==> src/rtl/cpu_types_pkg.sv <==
// rtl/cpu_types_pkg.sv - shared sequencer state and PC source encodings
package cpu_types_pkg;

    typedef enum logic [1:0] {
        IFETCH = 2'd0,
        DMEM   = 2'd1,
        HALTED = 2'd2
    } pcseq_state_t;

    // PC block decodes exactly these values for its next-PC mux.
    localparam logic [1:0] PCSRC_JR  = 2'd0;
    localparam logic [1:0] PCSRC_J   = 2'd1;
    localparam logic [1:0] PCSRC_BR  = 2'd2;
    localparam logic [1:0] PCSRC_SEQ = 2'd3;

    // A not-taken branch must fall through to PC+4, never to the branch target.
    function automatic logic [1:0] pcsrc_select(
        input logic is_jr,
        input logic is_j,
        input logic is_branch,
        input logic branch_taken
    );
        if (is_jr)
            return PCSRC_JR;
        else if (is_j)
            return PCSRC_J;
        else if (is_branch && branch_taken)
            return PCSRC_BR;
        else
            return PCSRC_SEQ;
    endfunction

endpackage

==> src/rtl/seq_wait_timer.sv <==
// rtl/seq_wait_timer.sv - saturating wait counter with sticky timeout flag
module seq_wait_timer #(
    parameter int TIMEOUT_CYCLES = 255,
    parameter int TIMEOUT_W      = 8
) (
    input  logic CLK,
    input  logic RST,
    input  logic wait_cycle,
    input  logic clear,
    output logic timeout
);

    localparam logic [TIMEOUT_W-1:0] LIMIT = TIMEOUT_W'(TIMEOUT_CYCLES);

    logic [TIMEOUT_W-1:0] count;

    // The flag is set one edge after the count reaches the limit, even if the
    // access completes in that same cycle.
    always_ff @(posedge CLK) begin
        if (RST) begin
            count   <= '0;
            timeout <= 1'b0;
        end else begin
            if (count == LIMIT)
                timeout <= 1'b1;
            if (clear)
                count <= '0;
            else if (wait_cycle && (count != LIMIT))
                count <= count + 1'b1;
        end
    end

endmodule

==> src/rtl/pc_sequencer.sv <==
// rtl/pc_sequencer.sv - multicycle fetch/execute sequencer; PC_SEQ_PERF_CNT_EN adds perf counters
module pc_sequencer
    import cpu_types_pkg::*;
#(
    parameter int TIMEOUT_CYCLES = 255,
    parameter int TIMEOUT_W      = 8
) (
    input  logic        CLK,
    input  logic        RST,
    input  logic        ihit,
    input  logic        dhit,
    input  logic        dREN_req,
    input  logic        dWEN_req,
    input  logic        is_jr,
    input  logic        is_j,
    input  logic        is_branch,
    input  logic        branch_taken,
    input  logic        halt_req,
    output logic        pc_en,
    output logic [1:0]  pc_src,
    output logic        imemREN,
    output logic        dmemREN,
    output logic        dmemWEN,
    output logic        halt,
    output logic        mem_timeout
`ifdef PC_SEQ_PERF_CNT_EN
    ,
    output logic [31:0] instr_count,
    output logic [31:0] stall_count
`endif
);

    pcseq_state_t state, next_state;
    logic         lat_dren, lat_dwen;
    logic [1:0]   lat_pcsrc;
    logic         wait_cycle, timer_clear;

    always_comb begin
        next_state = state;
        pc_en      = 1'b0;
        pc_src     = PCSRC_SEQ;
        imemREN    = 1'b0;
        dmemREN    = 1'b0;
        dmemWEN    = 1'b0;
        halt       = 1'b0;
        wait_cycle = 1'b0;
        unique case (state)
            IFETCH: begin
                imemREN    = 1'b1;
                pc_src     = pcsrc_select(is_jr, is_j, is_branch, branch_taken);
                wait_cycle = !ihit;
                if (ihit) begin
                    if (halt_req)
                        next_state = HALTED;
                    else if (dREN_req || dWEN_req)
                        next_state = DMEM;
                    else
                        pc_en = 1'b1;
                end
            end
            DMEM: begin
                dmemREN    = lat_dren;
                dmemWEN    = lat_dwen;
                pc_src     = lat_pcsrc;
                wait_cycle = !dhit;
                if (dhit) begin
                    pc_en      = 1'b1;
                    next_state = IFETCH;
                end
            end
            HALTED: begin
                halt = 1'b1;
            end
            default: begin
                next_state = IFETCH;
            end
        endcase
    end

    // Decode flags are captured at the fetch so the data phase is immune to
    // decode inputs changing once the next instruction word starts arriving.
    always_ff @(posedge CLK) begin
        if (RST) begin
            state     <= IFETCH;
            lat_dren  <= 1'b0;
            lat_dwen  <= 1'b0;
            lat_pcsrc <= PCSRC_SEQ;
        end else begin
            state <= next_state;
            if ((state == IFETCH) && (next_state == DMEM)) begin
                lat_dren  <= dREN_req;
                lat_dwen  <= dWEN_req;
                lat_pcsrc <= pcsrc_select(is_jr, is_j, is_branch, branch_taken);
            end
        end
    end

    assign timer_clear = (next_state != state) || pc_en;

    seq_wait_timer #(
        .TIMEOUT_CYCLES (TIMEOUT_CYCLES),
        .TIMEOUT_W      (TIMEOUT_W)
    ) u_wait_timer (
        .CLK        (CLK),
        .RST        (RST),
        .wait_cycle (wait_cycle),
        .clear      (timer_clear),
        .timeout    (mem_timeout)
    );

`ifdef PC_SEQ_PERF_CNT_EN
    always_ff @(posedge CLK) begin
        if (RST) begin
            instr_count <= '0;
            stall_count <= '0;
        end else if (state != HALTED) begin
            if (pc_en)
                instr_count <= instr_count + 32'd1;
            if ((state == DMEM) || ((state == IFETCH) && !ihit))
                stall_count <= stall_count + 32'd1;
        end
    end
`endif

endmodule
==> config.mk <==
export PLATFORM = asap7
export DESIGN_NAME = pc_sequencer
export DESIGN_NICKNAME = d
export VERILOG_FILES = /design/src/rtl/cpu_types_pkg.sv /design/src/rtl/seq_wait_timer.sv /design/src/rtl/pc_sequencer.sv
export SDC_FILE = /design/constraint.sdc
export NUM_CORES = 1
export LEC_CHECK = 0
export BUFFER_PORTS_ARGS = -buffer_cell BUFx2_ASAP7_75t_R
export CORE_ASPECT_RATIO = 0.8
export CORE_UTILIZATION = 50
export CORNER = TC
export DETAILED_ROUTE_END_ITERATION = 16
export PLACE_DENSITY = 0.81
export SETUP_SLACK_MARGIN = 15.0
export SLEW_MARGIN = 20
export SYNTH_ARGS = -nofsm -noshare
export SYNTH_HDL_FRONTEND = slang
export SYNTH_SLANG_ARGS = --single-unit
==> constraint.sdc <==
# times in ps, capacitances in fF
create_clock -name CLK -period 570 [get_ports CLK]
set_input_delay 57 -clock CLK [delete_from_list [all_inputs] [get_ports CLK]]
set_output_delay 57 -clock CLK [all_outputs]
set_load 0.5 [all_outputs]
==> flow_metrics.env, run 1 <==
export IMPL_synth_cells=104
export IMPL_endpoint_kind="primary output"
export IMPL_fin_skew_ps=2.81
export IMPL_dieHeight_um=6.52
export IMPL_grt_max_degree=12
export IMPL_yosysWarnings=1
export IMPL_crit_type="reg -> out"
export IMPL_worst_ep_required_time_ps=513
export IMPL_setup_viol=0
export IMPL_vias=1001
export IMPL_io_buffers=18
export IMPL_worst_pin_slew_ps=64.8
export IMPL_grt_total_usage_pct=6.04
export IMPL_numCtsBuffers=3
export IMPL_final_antenna_net_count=0
export IMPL_outcome="finished, final reports clean"
export IMPL_cts_resized=0
export IMPL_viasPerCell=6.42
export IMPL_root_buffer="BUFx2"
export IMPL_finalHoldViolCount=0
export IMPL_first_global_vias=929
export IMPL_n_antenna_cell=0
export IMPL_wl_per_cell_um=1.48
export IMPL_rsz0062_at_grt="false"
export IMPL_max_cap_violations=0
export IMPL_syn_to_final_growth_pct=18.6
export IMPL_hold_buffers=0
export IMPL_finalCritPeriodShare_pct=54.2
export IMPL_p_comb_share_pct=19.7
export IMPL_numClockSinks=15
export IMPL_synth_area_sq_um=12.8
export IMPL_die_w_um=7.65
export IMPL_slew_violations=0
export IMPL_cp_arrival_ps=252
export IMPL_power_internal_mw=0.0452
export IMPL_dr_pass1_iters=2
export IMPL_clock_fmax_mhz=3240
export IMPL_syn_area_per_cell_sq_um=0.123
export IMPL_drc=0
export IMPL_power_switching_mw=0.0173
export IMPL_min_period_ps=309
export IMPL_path_clk_slew_ps=26
export IMPL_synth_fp_nets=115
export IMPL_peakVddDrop_mv=2.42
export IMPL_pwr_share_seq_pct=53.5
export IMPL_grt_ovfl_total=0
export IMPL_report_power_total_mw=0.0625
export IMPL_gp_congestion=0.525
export IMPL_cts_setup_buffers=0
export IMPL_layout_commonest_cell="BUFx2"
export IMPL_setup_tns_ps=0
export IMPL_ys_ff_latch=15
export IMPL_fp_row_count=16
export IMPL_core_sq_um=24.3
export IMPL_synth_seq_area_share_pct=34.2
export IMPL_first_iter_violations=43
export IMPL_r2r_slack_ps=312
export IMPL_synthDominantAreaCellType="DFFHQNx1"
export IMPL_dp_hpwl_um=181
export IMPL_fin_ws_ps=261
export IMPL_hp_class="in -> reg"
export IMPL_nets=136
export IMPL_pwr_density_cell_mw_per_mm2=4120
export IMPL_ys_top_cells_by_area="DFFHQNx1, AND3x1, AO31x2, INVx1, NOR2x1"
export IMPL_max_slew_margin_rel_pct=79.8
export IMPL_mostFrequentLayoutCells="BUFx2, INVx1, DFFHQNx1, AND3x1, NOR2x1"
export IMPL_cp_start_kind="flip-flop"
export IMPL_p_sw_share_pct=27.7
export IMPL_clk_path_buf_depth=2
export IMPL_initial_utilization_pct=52.7
export IMPL_io_pins=19
export IMPL_floorplan_die_area_sq_um=49.9
export IMPL_cp_max_fo=8
export IMPL_cts_tree="done"
export IMPL_ys_types=25
export IMPL_clock_latency_ps=43
export IMPL_design_area_sq_um=15.2
export IMPL_htreeDepth=1
export IMPL_grt_pass1_wl_um=384
export IMPL_yosysTopAreaCellShare_pct=34.2
export IMPL_finalWirelength_um=231
export IMPL_p_leak_nw=12.1
export IMPL_drive_gt1_share_pct=32.3
export IMPL_clockPowerShare_pct=26.8
export IMPL_pre_cts_ws_ps=316
export IMPL_placed_area_sq_um=14.9
sequential cells by signal, indices dropped and copies added, names as in the netlist:
signal and cells:
lat_dren 1, lat_dwen 1, lat_pcsrc 2, state 2, u_wait_timer.count 8, u_wait_timer.timeout 1
cell families after synthesis:
logic type      share of synthesized area, %
flops                                   34.2
compound gates                          25.9
buf+inv                                 6.73
simple gates                            33.2
synth_stat cells, drive strengths merged:
cell type and n:
AOI21 4, AOI211 1, AO211 1, BUF 2, OA21 1, OR2 5
NOR2 8, OAI21 3, AO21 7, OR3 7, AND2 4, OA211 3
AND5 1, OR5 2, AOI221 1, AO31 3, INV 16, DFFHQN 15
AO32 1, OR4 6, AND3 9, NAND2 4
final cells by class:
cell class,count,area (sq um)
Inverter,16,0.700
Timing Repair Buffer,18,1.31
Clock buffer,4,0.292
Sequential cell,15,4.37
Multi-Input combinational cell,71,7.55
Fill cell,139,9.10
Tap cell,32,0.933
power groups by stage:
stage | Clock (mW) | Combinational (mW) | Sequential, mW
after floorplan | 0 | 0.00890 | 0.0345
after global placement | 0 | 0.0121 | 0.0347
after detailed placement | 0 | 0.0123 | 0.0347
after CTS | 0.0170 | 0.0123 | 0.0334
after global routing | 0.0179 | 0.0129 | 0.0335
final | 0.0168 | 0.0123 | 0.0334
worst paths after layout:
kind                                            start               endpoint  cells after the start
worst min-delay path                              RST               lat_dwen                      2
worst max register to register  u_wait_timer.count[0]  u_wait_timer.count[6]                      4
worst max-delay path                         state[0]                  pc_en                      4
worst min register to register           lat_pcsrc[1]           lat_pcsrc[1]                      2
layer usage:
metal  share of wire [%]  GRT usage [%]  vias to the layer above  wire, um
M7                     0              0                        -         0
M6                     0              0                        0         0
M5                   5.6           2.68                        0        13
M4                    10           3.16                       16        23
M3                    45           10.5                       67       105
M2                    39           13.4                      511        89
M1                     -              -                      407         -
worst max-delay path, cell delays in order, from the launching register on:
cell      delay, ps
DFFHQNx1         76
AND2x2           33
AND3x1           45
AO32x1           35
BUFx2            19
metrics by stage:
step | hold slack (ps) | std cells | util (%)
floorplan | 61.8 | 104 | -
finish | 30.9 | 156 | 62.5
CTS | 30.8 | 156 | 62.5
global placement | 65.3 | 152 | 61.3
global route | 29.1 | 156 | 62.5
detailed placement | 64.8 | 152 | 61.3
(Power assumes the default switching activity.)
==> run 2: changes to the inputs <==
--- a/config.mk
+++ b/config.mk
@@ -7,10 +7,10 @@
 export LEC_CHECK = 0
 export BUFFER_PORTS_ARGS = -buffer_cell BUFx2_ASAP7_75t_R
 export CORE_ASPECT_RATIO = 0.8
-export CORE_UTILIZATION = 50
+export CORE_UTILIZATION = 49
 export CORNER = TC
 export DETAILED_ROUTE_END_ITERATION = 16
-export PLACE_DENSITY = 0.81
+export PLACE_DENSITY = 0.83
 export SETUP_SLACK_MARGIN = 15.0
 export SLEW_MARGIN = 20
 export SYNTH_ARGS = -nofsm -noshare
==> constraint.sdc (replaced) <==
# times in ps, capacitances in fF
create_clock -name CLK -period 275 [get_ports CLK]
set_input_delay 27.5 -clock CLK [delete_from_list [all_inputs] [get_ports CLK]]
set_output_delay 27.5 -clock CLK [all_outputs]
set_load 0.5 [all_outputs]
==> flow_metrics.env, run 2 (synthesis results as in run 1) <==
export IMPL_outcome="finished, final reports clean"
export IMPL_peakVddDrop_mv=5.07
export IMPL_grt_util_m4_pct=3.54
export IMPL_use_m3_pct=10.5
export IMPL_final_antenna_net_count=0
export IMPL_grt_total_usage_pct=6.03
export IMPL_setup_tns_ps=0
export IMPL_nets=141
export IMPL_vias=1038
export IMPL_top_usage_layer="M2"
export IMPL_worst_ep_required_time_ps=248
export IMPL_r2r_slack_ps=32
export IMPL_dr_pass1_iters=1
export IMPL_nFillCells=119
export IMPL_first_global_vias=915
export IMPL_n_antenna_cell=0
export IMPL_drc=0
export IMPL_grt_pass1_wl_um=382
export IMPL_clk_path_buf_depth=2
export IMPL_syn_to_final_growth_pct=23.1
export IMPL_endpoint_kind="primary output"
export IMPL_gp_congestion=0.523
export IMPL_worst_pin_slew_ps=64.4
export IMPL_design_area_sq_um=15.7
export IMPL_finalWirelength_um=236
export IMPL_core_sq_um=24.5
export IMPL_max_flop_register="u_wait_timer.count"
export IMPL_wl_per_cell_um=1.47
export IMPL_largest_register_ffs=8
export IMPL_finalHoldViolCount=0
export IMPL_htreeDepth=1
export IMPL_layout_commonest_cell="BUFx2"
export IMPL_hp_class="in -> reg"
export IMPL_viasPerCell=6.45
export IMPL_numClockSinks=15
export IMPL_max_cap_violations=0
export IMPL_pwr_density_cell_mw_per_mm2=9110
export IMPL_numCtsBuffers=3
export IMPL_grt_max_degree=12
export IMPL_dp_hpwl_um=183
export IMPL_p_leak_nw=13.2
export IMPL_clock_latency_ps=44
export IMPL_cp_max_fo=8
export IMPL_grtUsagem2_pct=13.1
export IMPL_max_slew_margin_rel_pct=79.9
export IMPL_cts_tree="done"
export IMPL_fin_skew_ps=4.57
export IMPL_cp_start_kind="flip-flop"
export IMPL_clock_fmax_mhz=3970
export IMPL_io_pins=19
export IMPL_fin_ws_ps=23.1
export IMPL_io_buffers=18
export IMPL_reg_top3="u_wait_timer.count x8, lat_pcsrc x2, state x2"
export IMPL_placed_area_sq_um=15.0
export IMPL_slew_violations=0
export IMPL_path_clk_slew_ps=29
export IMPL_die_w_um=7.71
export IMPL_dieHeight_um=6.57
export IMPL_crit_type="reg -> out"
export IMPL_hold_buffers=0
export IMPL_root_buffer="BUFx2"
export IMPL_rsz0062_at_grt="false"
export IMPL_setup_viol=0
export IMPL_cp_arrival_ps=224
export IMPL_pre_cts_ws_ps=31.2
export IMPL_fp_row_count=16
export IMPL_min_period_ps=252
export IMPL_first_iter_violations=0
export IMPL_grt_ovfl_total=0
export IMPL_floorplan_die_area_sq_um=50.7
export IMPL_mostFrequentLayoutCells="BUFx2, INVx1, DFFHQNx1, NOR2x1, AND3x1"
export IMPL_initial_utilization_pct=52.2
export IMPL_drive_gt1_share_pct=35.7
export IMPL_finalCritPeriodShare_pct=91.6
-- run 2: cell types whose count changed in the layout (fill, tap and decap cells not counted), sizes merged --
cell	change
BUF	+5
-- run 2: layout make-up --
class	instances	area, sq um	share of cell area [%]
repair buffers	23	1.75	11.1
clock buffers	4	0.423	2.69
flip-flops and latches	15	4.37	27.8
well taps	32	0.933	5.93
multi-input cells	71	7.57	48.1
inverters	16	0.700	4.44
-- run 2: layer usage --
metal	vias to the layer above	wire (um)
M2	550	97
M6	0	0
M4	16	21
M5	0	11
M1	418	-
M7	-	0
M3	54	106
-- run 2: critical path, cell delays in order (launching register included) --
cell,delay [ps]
DFFHQNx1,59
BUFx3,27
INVx1,30
OA211x2,38
INVx1,8
BUFx2,18
-- run 2: path summary, 6_finish.rpt --
path                              startpoint                    end  depth (start not counted)
worst min register to register  lat_pcsrc[1]           lat_pcsrc[1]                          2
worst min-delay path                     RST               state[0]                          2
worst max register to register      state[0]  u_wait_timer.count[6]                          6
worst max-delay path                state[0]              pc_src[0]                          5
-- run 2: metrics by stage --
step | util (%) | hold WS [ps] | cells | total power [mW]
after CTS | 64.2 | 0.0906 | 161 | 0.144
after floorplan | - | 37.5 | 104 | 0.0900
after detailed placement | 61.1 | 52.0 | 153 | 0.0971
after global routing | 64.3 | 0.646 | 161 | 0.147
final | 64.3 | 1.78 | 161 | 0.144
after global placement | 61.1 | 51.7 | 153 | 0.0968
-- run 2: timing repair --
action                                  4_1_cts  5_1_grt
setup buffers                                 4        0
endpoints found under the setup margin        1        1
resized for setup                             0        1
-- run 2: power breakdown --
| part | internal (mW) | switching [mW] |
|---|---|---|
| combinational | 0.0133 | 0.0144 |
| clock | 0.0264 | 0.0210 |
| sequential | 0.0668 | 0.00165 |
==> run 3: changes to the inputs <==
--- a/config.mk
+++ b/config.mk
@@ -11,6 +11,7 @@
 export CORNER = TC
 export DETAILED_ROUTE_END_ITERATION = 16
 export PLACE_DENSITY = 0.83
+export RECOVER_POWER = 100
 export SETUP_SLACK_MARGIN = 15.0
 export SLEW_MARGIN = 20
 export SYNTH_ARGS = -nofsm -noshare
==> flow_metrics.env, run 3 (synthesis results as in run 1) <==
export IMPL_layout_commonest_cell="BUFx2"
export IMPL_first_global_vias=915
export IMPL_max_slew_margin_rel_pct=79.9
export IMPL_wl_per_cell_um=1.47
export IMPL_fin_skew_ps=4.57
export IMPL_grt_max_degree=12
export IMPL_p_leak_nw=13.0
export IMPL_dr_pass1_iters=1
export IMPL_clock_fmax_mhz=3920
export IMPL_numClockSinks=15
export IMPL_cp_start_kind="flip-flop"
export IMPL_first_iter_violations=0
export IMPL_viasPerCell=6.52
export IMPL_timing_hold_ws_ps=2.03
export IMPL_mostFrequentLayoutCells="BUFx2, INVx1, DFFHQNx1, AND3x1, NOR2x1"
export IMPL_final_antenna_net_count=0
export IMPL_initial_utilization_pct=52.2
export IMPL_clock_latency_ps=44
export IMPL_dieHeight_um=6.57
export IMPL_floorplan_die_area_sq_um=50.7
export IMPL_drc=0
export IMPL_max_stage_delay_ps=58
export IMPL_finalHoldViolCount=0
export IMPL_drive_gt1_share_pct=34.9
export IMPL_cp_arrival_ps=228
export IMPL_crit_type="reg -> out"
export IMPL_clk_path_buf_depth=2
export IMPL_grt_ovfl_total=0
export IMPL_max_flop_register="u_wait_timer.count"
export IMPL_rsz0062_at_grt="false"
export IMPL_die_w_um=7.71
export IMPL_io_pins=19
export IMPL_peakVddDrop_mv=5.07
export IMPL_pwr_density_cell_mw_per_mm2=9130
export IMPL_syn_to_final_growth_pct=22.6
export IMPL_io_buffers=18
export IMPL_setup_viol=0
export IMPL_endpoint_kind="primary output"
export IMPL_cpMaxStageDelayCell="DFFHQNx1"
export IMPL_grt_pass1_wl_um=382
export IMPL_slew_violations=0
export IMPL_root_buffer="BUFx2"
export IMPL_max_cap_violations=0
export IMPL_vias=1050
export IMPL_min_period_ps=255
export IMPL_hold_buffers=0
export IMPL_outcome="finished, final reports clean"
export IMPL_path_clk_slew_ps=29
export IMPL_cts_tree="done"
export IMPL_finalCritPeriodShare_pct=92.8
export IMPL_grt_total_usage_pct=6.03
export IMPL_gp_congestion=0.523
export IMPL_core_sq_um=24.5
export IMPL_dp_hpwl_um=183
export IMPL_cp_cell_sequence="BUFx2 -> INVx1 -> OA211x2 -> INVx1 -> BUFx2"
export IMPL_reg_top3="u_wait_timer.count x8, lat_pcsrc x2, state x2"
export IMPL_nets=141
export IMPL_finalWirelength_um=236
export IMPL_largest_register_ffs=8
export IMPL_htreeDepth=1
export IMPL_numCtsBuffers=3
export IMPL_fp_row_count=16
export IMPL_hp_class="in -> reg"
export IMPL_nFillCells=123
export IMPL_n_antenna_cell=0
export IMPL_report_power_total_mw=0.143
export IMPL_setup_tns_ps=0
export IMPL_worst_pin_slew_ps=64.4
export IMPL_cp_max_fo=8
export IMPL_worst_ep_required_time_ps=248
[run 3: timing repair]
action / CTS / global route
gates cloned: 0 / 0
gates resized for setup: 0 / 1
setup buffers: 4 / 0
endpoints found under the setup margin: 1 / 1
[run 3: layout make-up]
class                   count  area [sq um]  share of cell area (%)
flip-flops and latches     15          4.37                    27.9
multi-input cells          71          7.55                    48.2
well taps                  32         0.933                    5.95
repair buffers             23          1.69                    10.8
inverters                  16         0.700                    4.47
clock buffers               4         0.423                    2.70
[run 3: critical path, delay by kind of cell, from the launching register on]
family,cells,cell delay (ps)
compound gates,1,38
flops,1,58
buf+inv,4,87
[run 3: metal layers]
metal,GRT usage [%],part of all wire [%],wire (um)
M7,0,0,0
M6,0,0,0
M5,2.57,4.7,11
M4,3.54,8.9,21
M3,10.5,45,106
M2,13.1,41,96
[run 3: stage by stage]
step	std cells	setup slack [ps]	util (%)	area, sq um
after floorplan	104	33.7	-	12.8
after global placement	153	36.5	61.1	15.0
after detailed placement	153	31.2	61.1	15.0
after CTS	161	20.8	64.2	15.7
after global routing	161	12.7	64.0	15.7
final	161	19.8	64.0	15.7
[run 3: power by group]
group / switching [mW] / leakage, nW / internal [mW]
registers: 0.00163 / 3.30 / 0.0668
clock network: 0.0210 / 0.512 / 0.0264
logic: 0.0144 / 9.15 / 0.0129
[run 3: final timing paths]
path	slack, ps	from	depth (start not counted)	end
max	20	state[0]	5	pc_src[0]
min	2	RST	2	state[0]
max reg2reg	27	state[0]	6	u_wait_timer.count[6]
min reg2reg	65	lat_pcsrc[1]	2	lat_pcsrc[1]
